**src/rtl/sigmoid_arb_pkg.sv**
```systemverilog
// rtl/sigmoid_arb_pkg.sv - shared types and helpers for the sigmoid arbiter
//
// Purpose: data/state typedefs and the tag-width helper used by sigmoid_arbiter.
// Ports: none (package).
package sigmoid_arb_pkg;

  localparam int SIG_DW_DEFAULT = 32;

  typedef logic signed [SIG_DW_DEFAULT-1:0] sig_data_t;

  typedef enum logic [1:0] {
    IDLE  = 2'd0,
    ISSUE = 2'd1,
    GAP   = 2'd2
  } arb_state_t;

  // Width of a requester ID; never narrower than one bit.
  function automatic int tag_w(input int n);
    return (n <= 2) ? 1 : $clog2(n);
  endfunction

endpackage

```
**src/rtl/sigmoid_tag_fifo.sv**
```systemverilog
// rtl/sigmoid_tag_fifo.sv - in-flight requester tag FIFO
//
// Purpose: synchronous FIFO of requester tags in issue order.
// Ports:
//   clk, rst_n   clock, asynchronous active-low reset
//   push         write push_tag (accepted when not full, or when popping in the same cycle)
//   push_tag     tag to write
//   pop          remove the head entry (ignored when empty)
//   pop_tag      current head entry
//   full, empty  occupancy flags
module sigmoid_tag_fifo #(
  parameter int DEPTH = 4,
  parameter int W     = 2
) (
  input  logic         clk,
  input  logic         rst_n,
  input  logic         push,
  input  logic [W-1:0] push_tag,
  input  logic         pop,
  output logic [W-1:0] pop_tag,
  output logic         full,
  output logic         empty
);

  localparam int AW = (DEPTH <= 2) ? 1 : $clog2(DEPTH);
  localparam int CW = $clog2(DEPTH + 1);

  logic [W-1:0]  mem_q [DEPTH];
  logic [W-1:0]  mem_d [DEPTH];
  logic [AW-1:0] wr_q, wr_d, rd_q, rd_d;
  logic [CW-1:0] cnt_q, cnt_d;
  logic          do_push, do_pop;

  assign full    = (cnt_q == CW'(DEPTH));
  assign empty   = (cnt_q == '0);
  assign pop_tag = mem_q[rd_q];

  // A pop in the same cycle frees the head slot, so a full FIFO still takes the push.
  assign do_pop  = pop & ~empty;
  assign do_push = push & (~full | do_pop);

  always_comb begin
    mem_d = mem_q;
    wr_d  = wr_q;
    rd_d  = rd_q;
    cnt_d = cnt_q;
    if (do_push) begin
      mem_d[wr_q] = push_tag;
      wr_d        = (wr_q == AW'(DEPTH - 1)) ? '0 : wr_q + 1'b1;
    end
    if (do_pop) begin
      rd_d = (rd_q == AW'(DEPTH - 1)) ? '0 : rd_q + 1'b1;
    end
    case ({do_push, do_pop})
      2'b10:   cnt_d = cnt_q + 1'b1;
      2'b01:   cnt_d = cnt_q - 1'b1;
      default: cnt_d = cnt_q;
    endcase
  end

  always_ff @(posedge clk or negedge rst_n) begin
    if (!rst_n) begin
      for (int i = 0; i < DEPTH; i++) mem_q[i] <= '0;
      wr_q  <= '0;
      rd_q  <= '0;
      cnt_q <= '0;
    end else begin
      mem_q <= mem_d;
      wr_q  <= wr_d;
      rd_q  <= rd_d;
      cnt_q <= cnt_d;
    end
  end

endmodule

```
**src/rtl/sigmoid_arbiter.sv**
```systemverilog
// rtl/sigmoid_arbiter.sv - round-robin arbiter sharing one pipelined sigmoid core
//
// Purpose: grants NREQ lanes round-robin, paces issue to ISSUE_GAP cycles, tracks
// in-flight lane tags and routes each core result back to its lane in issue order.
// Optional build macro: SIGMOID_ARB_STATS_EN adds stat_grants / stat_stall counters.
// Ports:
//   clk, rst_n            clock, asynchronous active-low reset
//   req_valid/req_data    lane operands (lane i at [i*DW +: DW])
//   req_ready             one-hot grant (combinational on req_valid)
//   rsp_valid/rsp_data    one-hot result strobe and shared result data
//   sig_ena/sig_in        issue pulse and operand to the core
//   sig_valid/sig_out     core result strobe and data
//   busy                  op in flight or arbiter not idle
//   err_orphan            sticky: core result with nothing in flight
//   stat_grants/stat_stall (stats build only) saturating counters
module sigmoid_arbiter
  import sigmoid_arb_pkg::*;
#(
  parameter int NREQ         = 4,
  parameter int DW           = 32,
  parameter int ISSUE_GAP    = 2,
  parameter int MAX_INFLIGHT = 4
) (
  input  logic               clk,
  input  logic               rst_n,
  input  logic [NREQ-1:0]    req_valid,
  input  logic [NREQ*DW-1:0] req_data,
  output logic [NREQ-1:0]    req_ready,
  output logic [NREQ-1:0]    rsp_valid,
  output logic [DW-1:0]      rsp_data,
  output logic               sig_ena,
  output logic [DW-1:0]      sig_in,
  input  logic               sig_valid,
  input  logic [DW-1:0]      sig_out,
  output logic               busy,
  output logic               err_orphan
`ifdef SIGMOID_ARB_STATS_EN
  ,
  output logic [NREQ*16-1:0] stat_grants,
  output logic [15:0]        stat_stall
`endif
);

  localparam int TW = tag_w(NREQ);
  localparam int GW = (ISSUE_GAP <= 2) ? 1 : $clog2(ISSUE_GAP);

  arb_state_t       state_q, state_d;
  logic [TW-1:0]    ptr_q, ptr_d;
  logic [GW-1:0]    gap_q, gap_d;
  logic             sig_ena_q, sig_ena_d;
  logic [DW-1:0]    sig_in_q, sig_in_d;
  logic [NREQ-1:0]  rsp_valid_q, rsp_valid_d;
  logic [DW-1:0]    rsp_data_q, rsp_data_d;
  logic             err_q, err_d;

  logic             fifo_full, fifo_empty, pop, can_issue, transfer;
  logic [TW-1:0]    head_tag;
  logic             gnt_found;
  logic [TW-1:0]    gnt_idx;
  logic [TW:0]      cand;
  logic [DW-1:0]    gnt_data;

  // First valid lane at or after the pointer, wrapping.
  always_comb begin
    gnt_found = 1'b0;
    gnt_idx   = '0;
    cand      = '0;
    for (int k = 0; k < NREQ; k++) begin
      cand = {1'b0, ptr_q} + (TW+1)'(k);
      if (cand >= (TW+1)'(NREQ)) cand = cand - (TW+1)'(NREQ);
      if (!gnt_found && req_valid[cand[TW-1:0]]) begin
        gnt_found = 1'b1;
        gnt_idx   = cand[TW-1:0];
      end
    end
  end

  assign pop       = sig_valid & ~fifo_empty;
  assign can_issue = (state_q == ISSUE) & (~fifo_full | pop);
  assign transfer  = can_issue & gnt_found;
  assign req_ready = transfer ? (NREQ'(1) << gnt_idx) : '0;
  assign gnt_data  = req_data[gnt_idx*DW +: DW];

  sigmoid_tag_fifo #(
    .DEPTH (MAX_INFLIGHT),
    .W     (TW)
  ) u_tag_fifo (
    .clk      (clk),
    .rst_n    (rst_n),
    .push     (transfer),
    .push_tag (gnt_idx),
    .pop      (pop),
    .pop_tag  (head_tag),
    .full     (fifo_full),
    .empty    (fifo_empty)
  );

  always_comb begin
    state_d     = state_q;
    gap_d       = gap_q;
    ptr_d       = ptr_q;
    sig_ena_d   = transfer;
    sig_in_d    = transfer ? gnt_data : sig_in_q;
    rsp_valid_d = pop ? (NREQ'(1) << head_tag) : '0;
    rsp_data_d  = pop ? sig_out : rsp_data_q;
    err_d       = err_q | (sig_valid & fifo_empty);

    if (transfer) begin
      ptr_d = (gnt_idx == TW'(NREQ - 1)) ? '0 : gnt_idx + 1'b1;
    end

    case (state_q)
      IDLE: begin
        if (|req_valid) state_d = ISSUE;
      end
      ISSUE: begin
        if (transfer) begin
          if (ISSUE_GAP > 1) begin
            state_d = GAP;
            // GAP lasts ISSUE_GAP-1 cycles so issue pulses land exactly ISSUE_GAP apart.
            gap_d   = GW'(ISSUE_GAP - 2);
          end
        end else if (!(|req_valid) && fifo_empty) begin
          state_d = IDLE;
        end
      end
      GAP: begin
        if (gap_q == '0) begin
          state_d = ((|req_valid) || !fifo_empty) ? ISSUE : IDLE;
        end else begin
          gap_d = gap_q - 1'b1;
        end
      end
      default: state_d = IDLE;
    endcase
  end

  always_ff @(posedge clk or negedge rst_n) begin
    if (!rst_n) begin
      state_q     <= IDLE;
      ptr_q       <= '0;
      gap_q       <= '0;
      sig_ena_q   <= 1'b0;
      sig_in_q    <= '0;
      rsp_valid_q <= '0;
      rsp_data_q  <= '0;
      err_q       <= 1'b0;
    end else begin
      state_q     <= state_d;
      ptr_q       <= ptr_d;
      gap_q       <= gap_d;
      sig_ena_q   <= sig_ena_d;
      sig_in_q    <= sig_in_d;
      rsp_valid_q <= rsp_valid_d;
      rsp_data_q  <= rsp_data_d;
      err_q       <= err_d;
    end
  end

  assign sig_ena    = sig_ena_q;
  assign sig_in     = sig_in_q;
  assign rsp_valid  = rsp_valid_q;
  assign rsp_data   = rsp_data_q;
  assign err_orphan = err_q;
  assign busy       = (state_q != IDLE) | ~fifo_empty;

`ifdef SIGMOID_ARB_STATS_EN
  logic [15:0] grant_cnt_q [NREQ];
  logic [15:0] grant_cnt_d [NREQ];
  logic [15:0] stall_q, stall_d;

  always_comb begin
    grant_cnt_d = grant_cnt_q;
    stall_d     = stall_q;
    if (transfer && grant_cnt_q[gnt_idx] != 16'hFFFF) begin
      grant_cnt_d[gnt_idx] = grant_cnt_q[gnt_idx] + 16'd1;
    end
    if ((|req_valid) && fifo_full && stall_q != 16'hFFFF) begin
      stall_d = stall_q + 16'd1;
    end
  end

  always_ff @(posedge clk or negedge rst_n) begin
    if (!rst_n) begin
      for (int i = 0; i < NREQ; i++) grant_cnt_q[i] <= '0;
      stall_q <= '0;
    end else begin
      grant_cnt_q <= grant_cnt_d;
      stall_q     <= stall_d;
    end
  end

  for (genvar i = 0; i < NREQ; i++) begin : g_stat
    assign stat_grants[i*16 +: 16] = grant_cnt_q[i];
  end
  assign stat_stall = stall_q;
`endif

endmodule

```
**config.mk**
```make
export PLATFORM = asap7
export DESIGN_NAME = sigmoid_arbiter
export DESIGN_NICKNAME = d
export VERILOG_FILES = /design/src/rtl/sigmoid_arb_pkg.sv /design/src/rtl/sigmoid_tag_fifo.sv /design/src/rtl/sigmoid_arbiter.sv
export SDC_FILE = /design/constraint.sdc
export NUM_CORES = 1
export LEC_CHECK = 0
export BUFFER_PORTS_ARGS = -buffer_cell BUFx2_ASAP7_75t_R
export CAP_MARGIN = 20
export CELL_PAD_IN_SITES_DETAIL_PLACEMENT = 1
export CELL_PAD_IN_SITES_GLOBAL_PLACEMENT = 1
export CORE_ASPECT_RATIO = 0.6
export CORE_MARGIN = 1.5
export CORE_UTILIZATION = 42
export CORNER = BC
export CTS_BUF_LIST = BUFx2_ASAP7_75t_R
export DETAILED_ROUTE_END_ITERATION = 12
export GPL_TIMING_DRIVEN = 0
export MAX_ROUTING_LAYER = M5
export PLACE_DENSITY_LB_ADDON = 0.1
export RECOVER_POWER = 25
export SYNTH_ARGS = -nofsm -noshare
export SYNTH_HDL_FRONTEND = slang
export SYNTH_SLANG_ARGS = --single-unit
```
**constraint.sdc**
```tcl
# times in ps, capacitances in fF
create_clock -name clk -period 260 [get_ports clk]
set_input_delay 26 -clock clk [delete_from_list [all_inputs] [get_ports clk]]
set_output_delay 26 -clock clk [all_outputs]
set_load 1 [all_outputs]
```
# [Word-level counts from Yosys, hierarchy flattened]
# Index checks and enable logic that the tools add are counted.
# Widths: inputs -> output; s select.
[word_totals] register_bits=90 output_inout_bits=75 word_cells=128
[classes] n_addsub=13 magnitude_cmp=11 n_eq_ne=12 n_shift=3 n_mux=41 bitwise=14 n_reduce_logical=19
[op_table] op="$shiftx 128x8->32" count=1
[op_table] op="$mux 2" count=18
[op_table] op="$ge 3x3->1 const B" count=5
[op_table] op="$lt 2x3->1 const B" count=4
[op_table] op="$mux 1" count=11
[op_table] op="$eq 2x2->1 const B" count=5
[op_table] op="$bmux 1 s2" count=4
[op_table] op="$bwmux 8" count=1
[op_table] op="$mux 4" count=2
[op_table] op="$shl 1x2->4 const A" count=2
[op_table] op="$sub 2x1->2 const B" count=4
[op_table] op="$add 2x1->2 const B" count=3
[op_table] op="$add 2x2->3 const B" count=2
[op_table] op="$and 1x1->1" count=6
[op_table] op="$ne 2x2->1 const B" count=3
[op_table] op="$not 2->3" count=2
[op_table] op="$pmux 2 s3" count=1
[op_table] op="$pmux 3 s2" count=1
[op_table] op="$reduce_bool 2->1" count=3
[op_table] op="$logic_and 1x1->1" count=5
[op_table] op="$logic_not 1->1" count=5
[op_table] op="$bmux 2 s2" count=1
[op_table] op="$demux 2 s2" count=1
[op_table] op="$eq 2x1->1 const B" count=2
[op_table] op="17 further kinds" count=21

# [Depth between registers and ports, before layout]
# Gate-level depths: netlist of the first run.
[depth] depth_word=18 ltp_mapped=8 ltp_nobuf=6

# [By module]
# A second synthesis of the first run with hierarchy kept.
[hier_totals] cells_unflattened=564 area_unflattened_um2=77.055
[modules_own_cells] module="sigmoid_arbiter" instances=1 cells_each=469 area_per_inst_um2=63.904 seq_area_each_um2=28.052
[modules_own_cells] module="sigmoid_tag_fifo" instances=1 cells_each=95 area_per_inst_um2=13.151 seq_area_each_um2=5.686

# [Worst setup path after synthesis of the first run]
# Ideal clock, no wire load.
[synth_timing] path_kind="reg2out" start="register ptr_q[1]" end="output req_ready[3]" arrival_time_ps=181.5 required_ps=234.0 path_slack_ps=52.5 path_stages_with_launch=8 path_cell_list="DFFASRHQNx1 > BUFx3 > AND2x2 > OAI21x1 > OA21x2 > BUFx2 > AND2x2 > AND3x1"
[synth_between] elab_chain_len=16 elab_cells_between_ends=40 classes_between="add/sub: 7; order compare: 4; shift: 1; mux: 21; bitwise: 1; reduce/logical: 6"
[synth_lines] element="start, declared" line_no="sigmoid_arbiter.sv:48" text="logic [TW-1:0] ptr_q, ptr_d;"
[synth_lines] element="start signal, assigned" line_no="sigmoid_arbiter.sv:150" text="ptr_q <= ptr_d;"
[synth_lines] element="branches (longest 15 deep; another with $add 2x1->3)"
[synth_lines] element="$mux 4 (*)" line_no="sigmoid_arbiter.sv:81" text="assign req_ready = transfer ? (NREQ'(1) << gnt_idx) : '0;"
[synth_lines] element="end, declared" line_no="sigmoid_arbiter.sv:28" text="output logic [NREQ-1:0] req_ready,"
# Mark *: on every way between the ends. The select of a mux whose other input is x is not followed.

# [Worst setup path in the final report of the first run]
[layout_timing] start="register ptr_q[1]" end="output req_ready[1]"
# Same word-level chain as after synthesis.

==> results of run 1 <==
flip-flops by register name (all words and copies together), names as in the netlist:
signal            flops
u_tag_fifo.wr_q       2
u_tag_fifo.cnt_q      3
rsp_valid             4
ptr_q                 2
err_orphan            1
rsp_data             32
u_tag_fifo.rd_q       2
sig_ena               1
sig_in               32
state_q               2
u_tag_fifo.mem_q      8
placed cells by master, fill, tap and decap left out, types with 3 or more instances in the layout:
cell,count
AND3x1,12
AO22x1,32
INVx1,87
BUFx4f,4
BUFx3,26
BUFx2,375
NAND2x1,9
DFFASRHQNx1,89
NOR2x1,10
OA211x2,98
XNOR2x2,5
OA31x2,32
OR3x1,4
OA21x2,13
INVx2,6
AO21x1,79
BUFx6f,3
AOI21x1,3
TIEHIx1,89
AND2x2,96
AO221x1,31
OR4x1,35
how the worst max path moves through the flow:
stage             start  slack (ps)           end
2_1_floorplan  ptr_q[1]          53  req_ready[3]
5_1_grt        ptr_q[1]          -3  req_ready[1]
3_5_place_dp   ptr_q[1]          14  req_ready[3]
3_3_place_gp   ptr_q[1]          12  req_ready[3]
6_report       ptr_q[1]           7  req_ready[1]
4_1_cts        ptr_q[1]           2  req_ready[1]
area by class of cell:
cell class | instances | area (µm²)
Tie cell | 89 | 3.89
Timing Repair Buffer | 328 | 24.2
Clock inverter | 6 | 0.437
Tap cell | 86 | 2.51
Fill cell | 1821 | 98.7
Clock buffer | 9 | 0.656
Multi-Input combinational cell | 480 | 54.4
Buffer | 71 | 5.61
Sequential cell | 89 | 33.7
Inverter | 91 | 4.10
power by group:
part	internal [mW]	switching (mW)
registers	0.900	0.112
clock network	0.0595	0.194
logic	1.23	1.14
total	2.19	1.44
cell families (layout without fill, tap and decap cells):
group / count (synthesis) / after routing / synth area share [%]
buf+inv: 166 / 505 / 10.1
compound gates: 294 / 294 / 37.4
other cells: 1 / 89 / 0.0447
simple gates: 180 / 180 / 16.9
xor+xnor: 6 / 6 / 0.984
flops: 89 / 89 / 34.5
worst register-to-register path, delay by kind of cell, from the launching register on:
kind / cells / stage delay, ps
DFF: 1 / 50
buffers and inverters: 4 / 84
AOI/OAI and AO/OA: 3 / 78
and+or+nand+nor: 1 / 31
routing by layer:
| layer | vias up | part of all wire (%) | global-route usage, % |
|---|---|---|---|
| M6 | 0 | 0 | - |
| M3 | 723 | 40 | 19.8 |
| M7 | - | 0 | - |
| M4 | 195 | 13 | 4.99 |
| M1 | 3421 | - | - |
| M5 | 0 | 7.1 | 4.53 |
| M2 | 5120 | 40 | 28.2 |
stage by stage:
step	instance area (µm²)	utilization [%]	hold WS (ps)	setup slack (ps)	power, mW
final	130	56.8	5.23	6.60	3.63
after global routing	130	56.8	-0.00518	-2.80	3.77
after floorplan	102	-	9.10	52.5	2.72
after detailed placement	122	53.6	44.6	13.6	3.29
after CTS	128	56.0	0.147	1.79	3.59
after global placement	122	53.3	45.2	12.4	3.26
timing repair:
item | in CTS | in global routing
setup buffers | 11 | 9
setup endpoints to repair | 4 | 4
resized for setup | 5 | 7
hold buffers | 49 | 17
pin swaps | 2 | 3
hold endpoints to repair | 71 | 17
==> impl_results.md, run 1 <==
- Final Hold Vio Count: 0
- Area grow syn2layout: 32.5%
- Hold Path End: sig_in[13]
- Wire per inst: 2.66 µm
- Synth top area share: around 35%
- Die area: 336 µm²
- M2 WL: ~1.3 mm
- CP Class: reg -> out
- DRC: 0
- Die H: between 10 and 15 µm
- Avg Inst Size Synth: approximately 0.13 µm²
- Pre-antenna DRT Iters: 4
- Worst Path Buf+Inv: 3
- Clk sinks: 89
- Power per cell area: 28000 nW/µm²
- Gr ovfl total: 0
- Nature of the critical path endpoint: output pin
- Final period utilization: 97.5%
- Clock latency on the worst-skew pair: between 50 and 60 ps
- # port buffers: 240
- Worst hold stages: 3
- Worst EP required: 234 ps
- Share of layout cells above drive strength 1: 58.0%
- Initial core utilization: 42.8%
- Syn Inst Count: 736
- TritonCTS Buffers: 9
- Die Wd: 22.7 µm
- Outcome: finished, final reports clean
- # diodes: 0
- Cell family with most CP delay: flip-flops
- DR vias/cell: 7.57
- Top post-synthesis cells by count: 98 x AND2x2, 98 x OA211x2, 89 x DFFASRHQNx1
- Post-synthesis async set-or-reset flop share: 100%
- Finish-stage setup viols: 0
- CTS clk-pin slew, worst paths: 35 ps
- Flop2flop setup slack: 12 ps
- Gpl congestion: 0.640
- FF-to-FF End: sig_in[17]
- Max VDD drop: 7.37 mV
- I/O pin count: 242
- Critical path, cell by cell: BUFx6f -> AND2x4 -> OA21x2 -> AO211x2 -> OR3x1 -> INVx1 -> BUFx3
- DR iter-0 viols: 291
- Max incr delay on CP: 50 ps
- Post-Route WL: 3.33 mm
- Max Fclk: 3950 MHz
- Critical-path top delay cell: DFFASRHQNx1
- Ys Warns: 1
- Final HPWL DP: 2.52 mm
- Final Skew: approximately 5.7 ps
- H-tree Lvls: 3
- Mapped cell area: 97.8 µm²
- Final Max Tran Viols: 0
- M3 WL: 1.33 mm
- Nets@finish: about 1300
- Cell count after placement: 1152
- Crit path time final: 253 ps
- Fin cells: 1249
- Largest net degree at the start of global routing: 38
- Core box area: ~230 µm²
- Library cells used by synthesis: 35
- Register bit count reported by yosys: 89
- Worst slew pin tran: 133 ps
- Dominant cells by area after synthesis: DFFASRHQNx1 35%, OA211x2 12%, AND2x2 8.8%
- Number of global-route vias before repair: 8701
- Type of origin of the critical path: flip-flop
- Clock buffer depth: 2
- Final TNS setup: 0 ps
- DR vias: 9459
- CP arrival: 227 ps
- Post-DRT Antenna Nets: 0
- R2R depth: 8
- Crit path depth: 7
- Worst Path Max Fanout: 7
- Row Count: 43
- WL M4: about 430 µm
- CTS tree: done
- R2R Path Start: ptr_q[1]
- Unrepaired setup endpoints after global routing: yes
- HP Class: in -> reg
- Rel. slew slack: about 58%
- Ys flop type: DFFASRHQNx1
- Total Routing Usage GR: 15.1%
- Root buf cell: BUFx2
- Sequential element share of the synthesized area: 34.5%
- Global-route wire length before repair: between 4 and 5 mm
- Hold Path Origin: req_data[77]
- Max cap viols: 0
- Yosys top cell by area: DFFASRHQNx1
- Leak: 66.2 nW
Power figures use the tool's default switching activity.
==> inputs of run 2 (changes only) <==
--- a/config.mk
+++ b/config.mk
@@ -10,13 +10,12 @@
 export CELL_PAD_IN_SITES_DETAIL_PLACEMENT = 1
 export CELL_PAD_IN_SITES_GLOBAL_PLACEMENT = 1
 export CORE_ASPECT_RATIO = 0.6
-export CORE_MARGIN = 1.5
+export CORE_MARGIN = 1
 export CORE_UTILIZATION = 42
 export CORNER = BC
 export CTS_BUF_LIST = BUFx2_ASAP7_75t_R
 export DETAILED_ROUTE_END_ITERATION = 12
 export GPL_TIMING_DRIVEN = 0
-export MAX_ROUTING_LAYER = M5
 export PLACE_DENSITY_LB_ADDON = 0.1
 export RECOVER_POWER = 25
 export SYNTH_ARGS = -nofsm -noshare
==> run 2 against run 1 <==
Maximum frequency is 0.61% higher. Sequential share of layout area is 0.23 points lower. Critical path type unchanged. First-iteration DRC count is 2.1% higher. Critical path depth stayed put. Largest cell class unchanged. Non-clock buffer count is 12 higher. Setup slack better by 1.5 ps.
==> impl_results.md, run 2 (synthesis gave the netlist of run 1 again) <==
- CTS tree: done (unchanged)
- Final HPWL DP: 2.36 mm (was 2.52 mm)
- Setup WS pre-CTS: 13.4 ps (was 13.6 ps)
- Unrepaired setup endpoints after global routing: yes (unchanged)
- Multi-input gate area: 54.3 µm² (was 54.4 µm²)
- Row Count: 43 (unchanged)
- CP Class: reg -> out (unchanged)
- Finish-stage setup viols: 0 (unchanged)
- Area grow syn2layout: 33.7% (was 32.5%)
- Post-Route WL: 3.19 mm (was 3.33 mm)
- # port buffers: 240 (unchanged)
- Nets@finish: 1338 (was 1326)
- Worst EP required: 234 ps (about the same)
- CTS clk-pin slew, worst paths: 37 ps (was 35 ps)
- Cell count after placement: 1152 (unchanged)
- WL M4: 409 µm (was 431 µm)
- TritonCTS Buffers: 9 (unchanged)
- Clock latency on the worst-skew pair: 54 ps (was 53 ps)
- Pre-antenna DRT Iters: 4 (unchanged)
- DRC: 0 (unchanged)
- Gr ovfl total: 0 (unchanged)
- M2 WL: 1.31 mm (was 1.33 mm)
- I/O pin count: 242 (unchanged)
- Pwr Total: 3.65 mW (was 3.63 mW)
- DR iter-0 viols: 297 (was 291)
- Crit path time final: 252 ps (was 253 ps)
- Leading cell types in the layout, fill and taps excluded: 383 x BUFx2, 98 x OA211x2, 96 x AND2x2 (was 375 x BUFx2, 98 x OA211x2, 96 x AND2x2)
- Die Wd: 21.7 µm (was 22.7 µm)
- Max VDD drop: 7.94 mV (was 7.37 mV)
- Worst slew pin tran: 143 ps (was 133 ps)
- Final worst slack: 8.12 ps (was 6.60 ps)
- Root buf cell: BUFx2 (unchanged)
- Global-route wire length before repair: 4.78 mm (was 4.83 mm)
- Total Routing Usage GR: 12.6% (was 15.1%)
- # diodes: 0 (unchanged)
- Initial core utilization: 42.8% (unchanged)
- Nature of the critical path endpoint: output pin (unchanged)
- Final core utilization: 57.3% (was 56.8%)
- Leak: 66.8 nW (was 66.2 nW)
- Area after DPL: 122 µm² (unchanged)
- Max cap viols: 0 (unchanged)
- Clk sinks: 89 (unchanged)
- Number of global-route vias before repair: 8845 (was 8701)
- Power per cell area: 27900 nW/µm² (was 28000 nW/µm²)
- DR vias: 9517 (was 9459)
- Share of layout cells above drive strength 1: 58.6% (was 58.0%)
- Post-DRT Antenna Nets: 0 (unchanged)
- Fillcell total: 1787 (was 1821)
- Leading cell type in the layout, fill and taps excluded: BUFx2 (unchanged)
- Sequential Area: 33.7 µm² (unchanged)
- Final Max Tran Viols: 0 (unchanged)
- Worst Path Max Fanout: 7 (unchanged)
- Fin area: 131 µm² (was 130 µm²)
- Gpl congestion: 0.571 (was 0.640)
- Clock buffer depth: 2 (unchanged)
- Largest net degree at the start of global routing: 41 (was 38)
- HP Class: in -> reg (unchanged)
- Die H: 13.8 µm (was 14.8 µm)
- Max Fclk: 3970 MHz (was 3950 MHz)
- Wire per inst: 2.53 µm (was 2.66 µm)
- M3 WL: 1.31 mm (was 1.33 mm)
- Die area: 300 µm² (was 336 µm²)
- Final period utilization: 96.9% (was 97.5%)
- Core box area: 228 µm² (unchanged)
- CP arrival: 226 ps (was 227 ps)
- Type of origin of the critical path: flip-flop (unchanged)
- Fin cells: 1262 (was 1249)
- Outcome: finished, final reports clean (unchanged)
- H-tree Lvls: 3 (unchanged)
- DR vias/cell: 7.54 (was 7.57)
- Rel. slew slack: 55.2% (was 58.3%)
- Final Hold Vio Count: 0 (unchanged)
- Final Skew: 5.47 ps (was 5.65 ps)
- Flop2flop setup slack: 10 ps (was 12 ps)
## run 2: path summary, 6_finish.rpt
kind / end / from / cells after the start
setup / recovery: req_ready[1] / ptr_q[1] / 7
hold / removal: sig_in[15] / req_data[79] / 3
setup reg to reg: sig_in[31] / ptr_q[1] / 9
hold reg to reg: err_orphan / err_orphan / 2
max in group asynchronous: sig_in[9] / rst_n / 6
min in group asynchronous: rsp_data[4] / rst_n / 5
## run 2: metrics by stage
step                hold WS [ps]  TNS, ps
global placement            45.0        0
detailed placement          40.5        0
CTS                       0.0878        0
global route             0.00127    -3.34
floorplan                   9.10        0
finish                      3.59        0
## run 2: routing by layer
layer  share of wire [%]  vias up  global-route usage, %
M1                     -     3446                      -
M2                    41     5153                   31.7
M3                    41      749                   20.9
M4                    13      165                   5.25
M5                   5.2        4                   4.50
M6                     0        0                      0
M7                     0        -                      0
## run 2: final cells by class
class	instances	area share, %
Multi-Input combinational cell	480	41.5
Sequential cell	89	25.8
Timing Repair Buffer	340	19.2
Buffer	71	4.29
Inverter	91	3.15
Tie cell	89	2.98
Tap cell	86	1.92
Clock buffer	10	0.558
Clock inverter	6	0.558
## run 2: report_power, final
part | internal [mW] | switching, mW | leakage (nW)
Clock | 0.0689 | 0.203 | 0.822
Combinational | 1.23 | 1.14 | 55.5
Sequential | 0.900 | 0.106 | 10.5
Total | 2.20 | 1.45 | 66.8
## run 2: repair_timing
| action | CTS | global route |
|---|---|---|
| setup buffers | 14 | 8 |
| pin swaps | 2 | 2 |
| hold endpoints to repair | 74 | 20 |
| setup endpoints to repair | 4 | 24 |
| hold buffers | 56 | 20 |
| gates resized for setup | 5 | 9 |
## run 2: worst max-delay path, cell delays in order, from the launching register on
cell,delay [ps]
DFFASRHQNx1,51
BUFx6f,19
AND2x4,17
OA21x2,19
AO211x2,22
OR3x1,21
INVx1,7
BUFx3,13
==> inputs of run 3 (changes only) <==
--- a/config.mk
+++ b/config.mk
@@ -15,7 +15,6 @@
 export CORNER = BC
 export CTS_BUF_LIST = BUFx2_ASAP7_75t_R
 export DETAILED_ROUTE_END_ITERATION = 12
-export GPL_TIMING_DRIVEN = 0
 export PLACE_DENSITY_LB_ADDON = 0.1
 export RECOVER_POWER = 25
 export SYNTH_ARGS = -nofsm -noshare
==> run 3 against run 2 <==
Clock power is 1% lower. Sequential power hardly changed. Maximum frequency is 1.0% higher. Global-route usage is 0.61 points lower. Combinational power is 3% lower. Utilization is 1.3 points lower. Flip-flop and latch count stayed put.
==> impl_results.md, run 3 (synthesis gave the netlist of run 1 again) <==
- Worst Path Max Fanout: 5 (was 7)
- Core box area: 228 µm² (unchanged)
- # port buffers: 241 (was 240)
- Finish-stage setup viols: 0 (unchanged)
- # diodes: 0 (unchanged)
- FF-to-FF End: sig_in[24] (was sig_in[31])
- Largest net degree at the start of global routing: 39 (was 41)
- Worst slew pin tran: 137 ps (was 143 ps)
- M4 GRT Util: 4.43% (was 5.25%)
- Final Skew: 5.75 ps (was 5.47 ps)
- Number of global-route vias before repair: 8339 (was 8845)
- Initial core utilization: 42.8% (unchanged)
- Unrepaired setup endpoints after global routing: no (was yes)
- Gpl congestion: 0.599 (was 0.571)
- R2R depth: 7 (was 9)
- CP arrival: 223 ps (was 226 ps)
- DR vias/cell: 7.71 (was 7.54)
- Type of origin of the critical path: flip-flop (unchanged)
- Final period utilization: 95.9% (was 96.9%)
- Post-DRT Antenna Nets: 0 (unchanged)
- Leak: 64.9 nW (was 66.8 nW)
- Worst EP required: 234 ps (about the same)
- Pre-antenna DRT Iters: 4 (unchanged)
- Global-route wire length before repair: 4.52 mm (was 4.78 mm)
- Cell internal pwr: 2.16 mW (was 2.20 mW)
- Post-Route WL: 3.11 mm (was 3.19 mm)
- Die area: 300 µm² (unchanged)
- Share of layout cells above drive strength 1: 56.7% (was 58.6%)
- Area grow syn2layout: 30.6% (was 33.7%)
- Final HPWL DP: 2.13 mm (was 2.36 mm)
- Combinational Power Share: 64.1% (was 65.0%)
- WL M4: 377 µm (was 409 µm)
- Gr ovfl total: 0 (unchanged)
- DR vias: 9371 (was 9517)
- TritonCTS Buffers: 9 (unchanged)
- Clock latency on the worst-skew pair: 54 ps (about the same)
- Max VDD drop: 7.52 mV (was 7.94 mV)
- Clock power share: 7.5% (was 7.4%)
- Clock buffer depth: 2 (unchanged)
- Global routing's busiest layer: M2 (unchanged)
- Rel. slew slack: 57.2% (was 55.2%)
- DRC: 0 (unchanged)
- Fillcell total: 1759 (was 1787)
- Leading cell types in the layout, fill and taps excluded: 325 x BUFx2, 98 x OA211x2, 96 x AND2x2 (was 383 x BUFx2, 98 x OA211x2, 96 x AND2x2)
- M3 usage: 20.2% (was 20.9%)
- Max Fclk: 4010 MHz (was 3970 MHz)
- CTS clk-pin slew, worst paths: 35 ps (was 37 ps)
- Root buf cell: BUFx2 (unchanged)
- I/O pin count: 242 (unchanged)
- Nature of the critical path endpoint: output pin (unchanged)
- Wire per inst: 2.56 µm (was 2.53 µm)
- Die H: 13.8 µm (unchanged)
- DR iter-0 viols: 260 (was 297)
- Hold Path Origin: req_data[83] (was req_data[79])
- GR Util M2: 30.3% (was 31.7%)
- H-tree Lvls: 3 (unchanged)
- Clk sinks: 89 (unchanged)
- Worst setup path startpoint: ptr_q[1] (unchanged)
- Flop pwr share: 28.5% (was 27.6%)
- Final Max Tran Viols: 0 (unchanged)
- CP endpoint: req_ready[1] (unchanged)
- M3 WL: 1.33 mm (was 1.31 mm)
- Max cap viols: 0 (unchanged)
- Area after DPL: 119 µm² (was 122 µm²)
- Total Routing Usage GR: 12.0% (was 12.6%)
- Die Wd: 21.7 µm (unchanged)
- CP Class: reg -> out (unchanged)
- Final TNS setup: 0 ps (unchanged)
- Sw power: 1.42 mW (was 1.45 mW)
- Pwr Total: 3.57 mW (was 3.65 mW)
- Net Sw Frac: 39.7% (was 39.6%)
- Fin area: 128 µm² (was 131 µm²)
- Outcome: finished, final reports clean (unchanged)
- R2R Path Start: ptr_q[1] (unchanged)
- M2 WL: 1.25 mm (was 1.31 mm)
- CTS tree: done (unchanged)
- Final Hold Vio Count: 0 (unchanged)
- Power per cell area: 28000 nW/µm² (was 27900 nW/µm²)
- Leading cell type in the layout, fill and taps excluded: BUFx2 (unchanged)
- Flop2flop setup slack: 18 ps (was 10 ps)
- HP Class: in -> reg (unchanged)
- Nets@finish: 1291 (was 1338)
- Row Count: 43 (unchanged)
- Crit path time final: 249 ps (was 252 ps)
## run 3: metrics by stage
stage / worst slack (ps) / util (%) / hold WS, ps / std cells
4_1_cts: 1.82 / 54.6 / 0.207 / 1177
3_3_place_gp: 29.0 / 52.2 / 41.2 / 1107
3_5_place_dp: 25.6 / 52.2 / 41.7 / 1107
5_1_grt: 0.133 / 55.9 / 0.0250 / 1215
2_1_floorplan: 52.5 / - / 9.10 / 824
6_report: 10.7 / 55.9 / 3.65 / 1215
## run 3: how the worst min path moves through the flow
stage,endpoint,slack [ps],cells after the start
detailed placement,rsp_data[4],42,1
global route,rsp_data[13],0.03,4
floorplan,err_orphan,9,0
global placement,rsp_data[4],41,1
finish,sig_in[19],4,3
CTS,sig_in[21],0.2,3
## run 3: layout make-up
type                       count  area [µm²]  share of cell area (%)
tie                           89        3.89                    3.05
sequential                    89        33.7                    26.4
clock inverter                 6       0.729                   0.571
clock buffer                  10       0.729                   0.571
multi-input combinational    480        54.2                    42.5
tap                           86        2.51                    1.96
inverter                      91        4.11                    3.22
timing repair buffer         364        27.7                    21.7
## run 3: worst max-delay path, stage by stage, from the launching register on
cell and delay (ps):
DFFASRHQNx1 51, BUFx3 18, AND2x4 16, OA21x2 19, AO211x2 23, OR3x1 22, INVx1 6, BUFx2 13
## run 3: power groups by stage
| stage | Sequential [mW] | Combinational (mW) | Clock, mW |
|---|---|---|---|
| 2_1_floorplan | 1.02 | 1.70 | 0 |
| 3_3_place_gp | 1.05 | 2.14 | 0 |
| 3_5_place_dp | 1.05 | 2.15 | 0 |
| 4_1_cts | 1.02 | 2.24 | 0.272 |
| 5_1_grt | 1.03 | 2.39 | 0.287 |
| 6_report | 1.02 | 2.29 | 0.267 |
## run 3: metal layers
layer	vias up	share of wire, %
M7	-	0
M4	165	12
M2	5119	40
M3	733	43
M6	0	0
M1	3352	-
M5	2	4.9
## run 3: timing repair
item,in CTS,in global routing
hold buffers,41,31
gates resized for setup,1,5
hold endpoints to repair,61,31
setup endpoints to repair,3,2
pin swaps,0,4
gates cloned,0,1
setup buffers,13,6
